## config.mk

```make
export PLATFORM = asap7
export DESIGN_NAME = time_tag_merge
export DESIGN_NICKNAME = d
export VERILOG_FILES = /design/src/rtl/time_tag_merge_pkg.sv /design/src/rtl/time_tag_merge_stream_reg.sv /design/src/rtl/time_tag_merge.sv
export SDC_FILE = /design/constraint.sdc
export NUM_CORES = 1
export LEC_CHECK = 0
export BUFFER_PORTS_ARGS = -buffer_cell BUFx2_ASAP7_75t_R
export CAP_MARGIN = 20
export CORE_UTILIZATION = 36
export CORNER = TC
export CTS_CLUSTER_DIAMETER = 5
export DETAILED_ROUTE_END_ITERATION = 8
export GPL_TIMING_DRIVEN = 0
export PLACE_DENSITY = 0.61
export SETUP_SLACK_MARGIN = 2.0
export SYNTH_ARGS = -nofsm -noshare
export SYNTH_HDL_FRONTEND = slang
export SYNTH_SLANG_ARGS = --single-unit
```

## constraint.sdc

```tcl
# times in ps, capacitances in fF
create_clock -name clk -period 260 [get_ports clk]
set_input_delay 52 -clock clk [delete_from_list [all_inputs] [get_ports clk]]
set_output_delay 52 -clock clk [all_outputs]
set_load 5 [all_outputs]
```

## src/rtl/time_tag_merge_pkg.sv

```systemverilog
// Shared frontend definitions: field widths, word layout and word builders
// for the merged event / time-tag stream.
package time_tag_merge_pkg;

  localparam int EV_W        = 45;
  localparam int STAMP_W     = 17;
  localparam int PERIOD_W    = 48;
  localparam int WORD_W      = 64;
  localparam int DROP_W      = 8;

  // Bit 63 tells tags from events; bit 62 is reserved (0) in event words.
  localparam int TYPE_BIT    = 63;
  localparam int SUBTYPE_BIT = 62;

  localparam int TAG_HDR_W   = 15;
  localparam logic [TAG_HDR_W-1:0] TAG_HDR = 15'h0;

  typedef enum logic {
    WT_EVENT = 1'b0,
    WT_TAG   = 1'b1
  } word_type_e;

  // Event word: {type, reserved, stamp, payload}.
  function automatic logic [WORD_W-1:0] make_event_word(
    input logic [STAMP_W-1:0] stamp,
    input logic [EV_W-1:0]    data
  );
    logic [WORD_W-1:0] w;
    w                   = '0;
    w[TYPE_BIT]         = WT_EVENT;
    w[SUBTYPE_BIT]      = 1'b0;
    w[EV_W +: STAMP_W]  = stamp;
    w[EV_W-1:0]         = data;
    return w;
  endfunction

  // Time tag word: {type, header, latched period}.
  function automatic logic [WORD_W-1:0] make_tag_word(
    input logic [PERIOD_W-1:0] per
  );
    logic [WORD_W-1:0] w;
    w                          = '0;
    w[TYPE_BIT]                = WT_TAG;
    w[PERIOD_W +: TAG_HDR_W]   = TAG_HDR;
    w[PERIOD_W-1:0]            = per;
    return w;
  endfunction

endpackage

```

## src/rtl/time_tag_merge_stream_reg.sv

```systemverilog
// Output stage: one-word valid/ready register slice. A tag load wins over an
// event load; the word is held stable while the consumer stalls.
module time_tag_merge_stream_reg
  import time_tag_merge_pkg::*;
(
  input  logic              clk,
  input  logic              rst,
  input  logic              load_tag_i,
  input  logic              load_ev_i,
  input  logic [WORD_W-1:0] tag_word_i,
  input  logic [WORD_W-1:0] ev_word_i,
  input  logic              out_ready_i,
  output logic              free_o,
  output logic              out_valid_o,
  output logic [WORD_W-1:0] out_data_o
);

  logic              valid_q;
  logic [WORD_W-1:0] data_q;

  // The slot can take a new word when empty or being drained this cycle.
  assign free_o      = !valid_q || out_ready_i;
  assign out_valid_o = valid_q;
  assign out_data_o  = data_q;

  // Load mux with tag priority; go idle after a transfer with nothing to load.
  always_ff @(posedge clk) begin
    if (rst) begin
      valid_q <= 1'b0;
      data_q  <= '0;
    end else if (free_o) begin
      if (load_tag_i) begin
        valid_q <= 1'b1;
        data_q  <= tag_word_i;
      end else if (load_ev_i) begin
        valid_q <= 1'b1;
        data_q  <= ev_word_i;
      end else begin
        valid_q <= 1'b0;
      end
    end
  end

endmodule

```

## src/rtl/time_tag_merge.sv

```systemverilog
// Merges timestamped events with per-period time tags into one 64-bit stream.
// A single tag slot absorbs period_done pulses; pulses arriving while a tag is
// still waiting are counted as drops. Events are blocked while a tag waits so
// that the tag is emitted ahead of every event accepted after its pulse.
module time_tag_merge
  import time_tag_merge_pkg::*;
(
  input  logic                clk,
  input  logic                rst,
  input  logic [STAMP_W-1:0]  counter,
  input  logic [PERIOD_W-1:0] period,
  input  logic                period_done,
  input  logic                ev_valid,
  input  logic [EV_W-1:0]     ev_data,
  output logic                ev_ready,
  output logic                out_valid,
  output logic [WORD_W-1:0]   out_data,
  input  logic                out_ready,
  output logic [DROP_W-1:0]   drop_count
);

  logic                tag_pending_q, tag_pending_d;
  logic [PERIOD_W-1:0] tag_q, tag_d;
  logic [DROP_W-1:0]   drop_q, drop_d;
  logic                free;
  logic                ev_fire;
  logic                load_tag;

  // Events wait while a tag is pending or being captured this cycle.
  assign ev_ready   = !rst && free && !tag_pending_q && !period_done;
  assign ev_fire    = ev_valid && ev_ready;
  assign load_tag   = tag_pending_q && free;
  assign drop_count = drop_q;

  // Next state of the tag slot and the saturating drop counter.
  always_comb begin
    tag_pending_d = tag_pending_q;
    tag_d         = tag_q;
    drop_d        = drop_q;
    if (load_tag) begin
      tag_pending_d = 1'b0;
    end
    if (period_done) begin
      if (!tag_pending_q) begin
        tag_d         = period;
        tag_pending_d = 1'b1;
      end else if (drop_q != '1) begin
        drop_d = drop_q + 1'b1;
      end
    end
  end

  // Tag slot and drop counter registers; reset clears any waiting tag.
  always_ff @(posedge clk) begin
    if (rst) begin
      tag_pending_q <= 1'b0;
      tag_q         <= '0;
      drop_q        <= '0;
    end else begin
      tag_pending_q <= tag_pending_d;
      tag_q         <= tag_d;
      drop_q        <= drop_d;
    end
  end

  time_tag_merge_stream_reg stream_reg (
    .clk         (clk),
    .rst         (rst),
    .load_tag_i  (load_tag),
    .load_ev_i   (ev_fire),
    .tag_word_i  (make_tag_word(tag_q)),
    .ev_word_i   (make_event_word(counter, ev_data)),
    .out_ready_i (out_ready),
    .free_o      (free),
    .out_valid_o (out_valid),
    .out_data_o  (out_data)
  );

endmodule

```

==> impl_results.md <==
- Buf/Inv on CP: 1
- Final worst slack: -4.85 ps
- Grt M4 use: 0.0284
- Filler Cell Count: 1,142
- Post-Syn Nets: 722
- Status: complete, but fails checks
- M4 WL: 174 um
- Routed length on M3: 970 um
- Leak: 99.0 nW
- TritonCTS clock tree: done
- M2 usage: 0.189
- Min-delay worst type: input pin to register
- Gate Count Post-Synth: 607
- Final period util: 1.02
- Detailed Place HPWL: 1.55 mm
- Reg area: 35.3 um2
- Hold Fails Final Rpt: 0
- Failing checks: negative setup slack
- Crit Path Class: register to primary output
- Num ports: 189
- WP data arrival: 213 ps
- Max Buffers Root-to-Sink: 2
- Setup WS pre-CTS: -9.13 ps
- Cell family with most CP delay: flip-flops
- Post-route antenna net violation count: 0
- DRC violations left: 0
- Mean cell area of the mapped netlist: 0.129 um2
- CP max FO: 2
- All-layer global routing usage: 0.0882
- Hold path cells: 3
- Share of cells above drive strength 1: 0.482
- Xor-xnor portion of the synthesized cell area: 0
- Worst vdd rail ir drop: 6.79 mV
- Fin util: 0.499
- Relative slew slack: 0.803
- Max cap viols: 0
- Minimum clock period: 265 ps
- CP Launch Type: register
- GR peak layer: M2
- Main synth FF type: DFFHQNx1
- Num rows: 54
- F_max: 3780 MHz
- Clock-pin slew on the worst setup and hold paths: 14 ps
- Worst skew pair latency: 84 ps
- Slew Limit Fails: 0
- Clock sink count: 121
- CTS Buf Count: 17
- Seq/Total Area, Yosys: 0.449
- Fin nets: 995
- CP cell instances: OR2x6, AND3x1, BUFx3
- Chip width: 16.8 um
- Largest family of logic cells by synthesized area: simple AND/OR/NAND/NOR gates
- Pre-Repair DR Iteration Count: 3
- RR Startpoint: tag_pending_q
- N_diodes: 0
- Synthesized area: 78.5 um2
- RSZ-0062 raised after global routing: true
- Initial DRC count: 111
- Critical-path top delay cell: DFFHQNx1
- H-Tree Depth: 4
- Routed len/inst: 2.05 um
- Detailed-route vias per instance: 6.52
- Synth Register Bits: 121
- Simple-gate share of the synthesized area: 0.331
- Critical Path RT: 208 ps
- Multi-input logic area: 34.9 um2
- Setup-failing EPs final: 1
- Max incr delay on CP: 57 ps
- Skew final: 5.25 ps
- Die area: 281 um2
- First-pass GRT wire length: 3.16 mm
- PD cells: 16,100 nW/um2
- Library cells used by synthesis: 31
- IO Port Bufs: 186
- Syn. warnings: 1
- Total grt overflow: 0
- Die outline height: 16.8 um
- Core area: 215 um2
- Crit end category: primary output
- Asr flop ratio synth: 0
- Hold endpoint: drop_count[7]
- HP Start: rst
- Via count: 6,529
- Via count of the first global-routing pass: 6,506
- Post-synthesis adder-cell area fraction: 0
- Post-Route WL: 2.05 mm
- Compound-gate portion of the synthesized area: 0.112
- Largest net degree at the start of global routing: 17
- Root Driver: BUFx4
- Worst Reg-to-Reg Cells: 4
- Worst-Margin Slew: 63.0 ps
- Final GP Congestion: 0.558
- Initial Util: 0.365
- M3 Track Usage GR: 0.176
- Synthesis-to-finish area growth: 36.6%
- Worst flop-to-flop path endpoint: tag_q[0]
- M2 WL: 795 um
- R2R setup slack: 2 ps
through the flow:
step | setup TNS [ps] | power [mW] | hold WS, ps | cells | instance area, um2
5_1_grt | -264 | 1.77 | 5.46 | 1001 | 107
6_report | -4.85 | 1.73 | 7.33 | 1001 | 107
4_1_cts | -107 | 1.73 | 0.00962 | 990 | 106
2_1_floorplan | 0 | 0.898 | 46.7 | 607 | 78.5
3_5_place_dp | -293 | 0.988 | 62.5 | 901 | 95.3
3_3_place_gp | -197 | 0.985 | 62.2 | 901 | 95.3
where the power goes:
group | total (mW) | switching (mW) | leakage [nW] | internal (mW)
clock network | 0.733 | 0.258 | 9.51 | 0.475
logic | 0.351 | 0.182 | 62.2 | 0.169
registers | 0.644 | 0.0257 | 27.3 | 0.618
state kept, by name, indices dropped and copies added (netlist names):
register / flops
stream_reg.out_valid_o: 1
drop_count: 8
tag_q: 48
stream_reg.out_data_o: 63
tag_pending_q: 1
worst register-to-register path, stage by stage, from the launching register on:
cell and delay, ps:
DFFHQNx2 74, NAND2x1 43, BUFx2 49, BUFx2 42
OA211x2 36
routing by layer:
metal | up-vias | share of wire
M7 | - | 0
M6 | 0 | 0
M5 | 0 | 0.053
M4 | 122 | 0.085
M3 | 385 | 0.47
M2 | 3420 | 0.39
M1 | 2602 | -
kinds of logic (layout without fill, tap and decap cells):
| kind of cell | after synthesis | in the layout |
|---|---|---|
| AO/OA/AOI/OAI | 76 | 76 |
| buffers and inverters | 129 | 415 |
| flip-flops | 121 | 121 |
| other | 1 | 1 |
| AND/OR/NAND/NOR | 280 | 280 |
worst max path at each step:
| stage | start | end | cells after the start |
|---|---|---|---|
| after detailed placement | tag_pending_q | tag_q[6] | 4 |
| after global routing | stream_reg.out_valid_o | ev_ready | 3 |
| final | stream_reg.out_valid_o | ev_ready | 3 |
| after global placement | tag_pending_q | tag_q[2] | 4 |
| after floorplan | tag_pending_q | stream_reg.out_data_o[37] | 6 |
| after CTS | stream_reg.out_valid_o | ev_ready | 3 |
what timing repair did:
item | 4_1_cts | 5_1_grt
gates resized for setup | 8 | 18
endpoints found under the hold margin | 56 | 9
hold buffers | 55 | 9
setup buffers | 2 | 2
pin swaps | 1 | 2
endpoints found under the setup margin | 42 | 85
cell type report:
type,instances,share of cell area
sequential,121,0.329
clock buffer,25,0.0529
multi-input combinational,356,0.325
timing repair buffer,254,0.174
tap,108,0.0293
buffer,54,0.0520
tie,1,0.000408
inverter,75,0.0307
clock inverter,7,0.00666
synth_stat cells, drive strengths merged, types with 2 or more instances:
master	n	area, um2
AND4	49	5.16
OR4	2	0.204
NAND2	113	9.89
NOR2	3	0.321
AND2	2	0.233
OR2	2	0.262
OR3	101	8.84
OA21	4	0.408
DFFHQN	121	35.3
AO21	3	0.262
INV	75	3.30
AND3	5	0.554
OA211	65	7.58
BUF	54	5.09
OAI21	2	0.233
cell usage in the layout, fill, tap and decap left out, drive strengths merged:
cell / Yosys / layout
AND2: 2 / 2
AND3: 5 / 5
AND4: 49 / 49
AO21: 3 / 3
AOI21: 1 / 1
AOI221: 1 / 1
BUF: 54 / 333
DFFHQN: 121 / 121
INV: 75 / 82
NAND2: 113 / 113
NAND3: 1 / 1
NOR2: 3 / 3
NOR3: 1 / 1
OA21: 4 / 4
OA211: 65 / 65
OAI21: 2 / 2
OR2: 2 / 2
OR3: 101 / 101
OR4: 2 / 2
OR5: 1 / 1
TIELO: 1 / 1
Note: power is estimated with default switching activity, not from simulation.
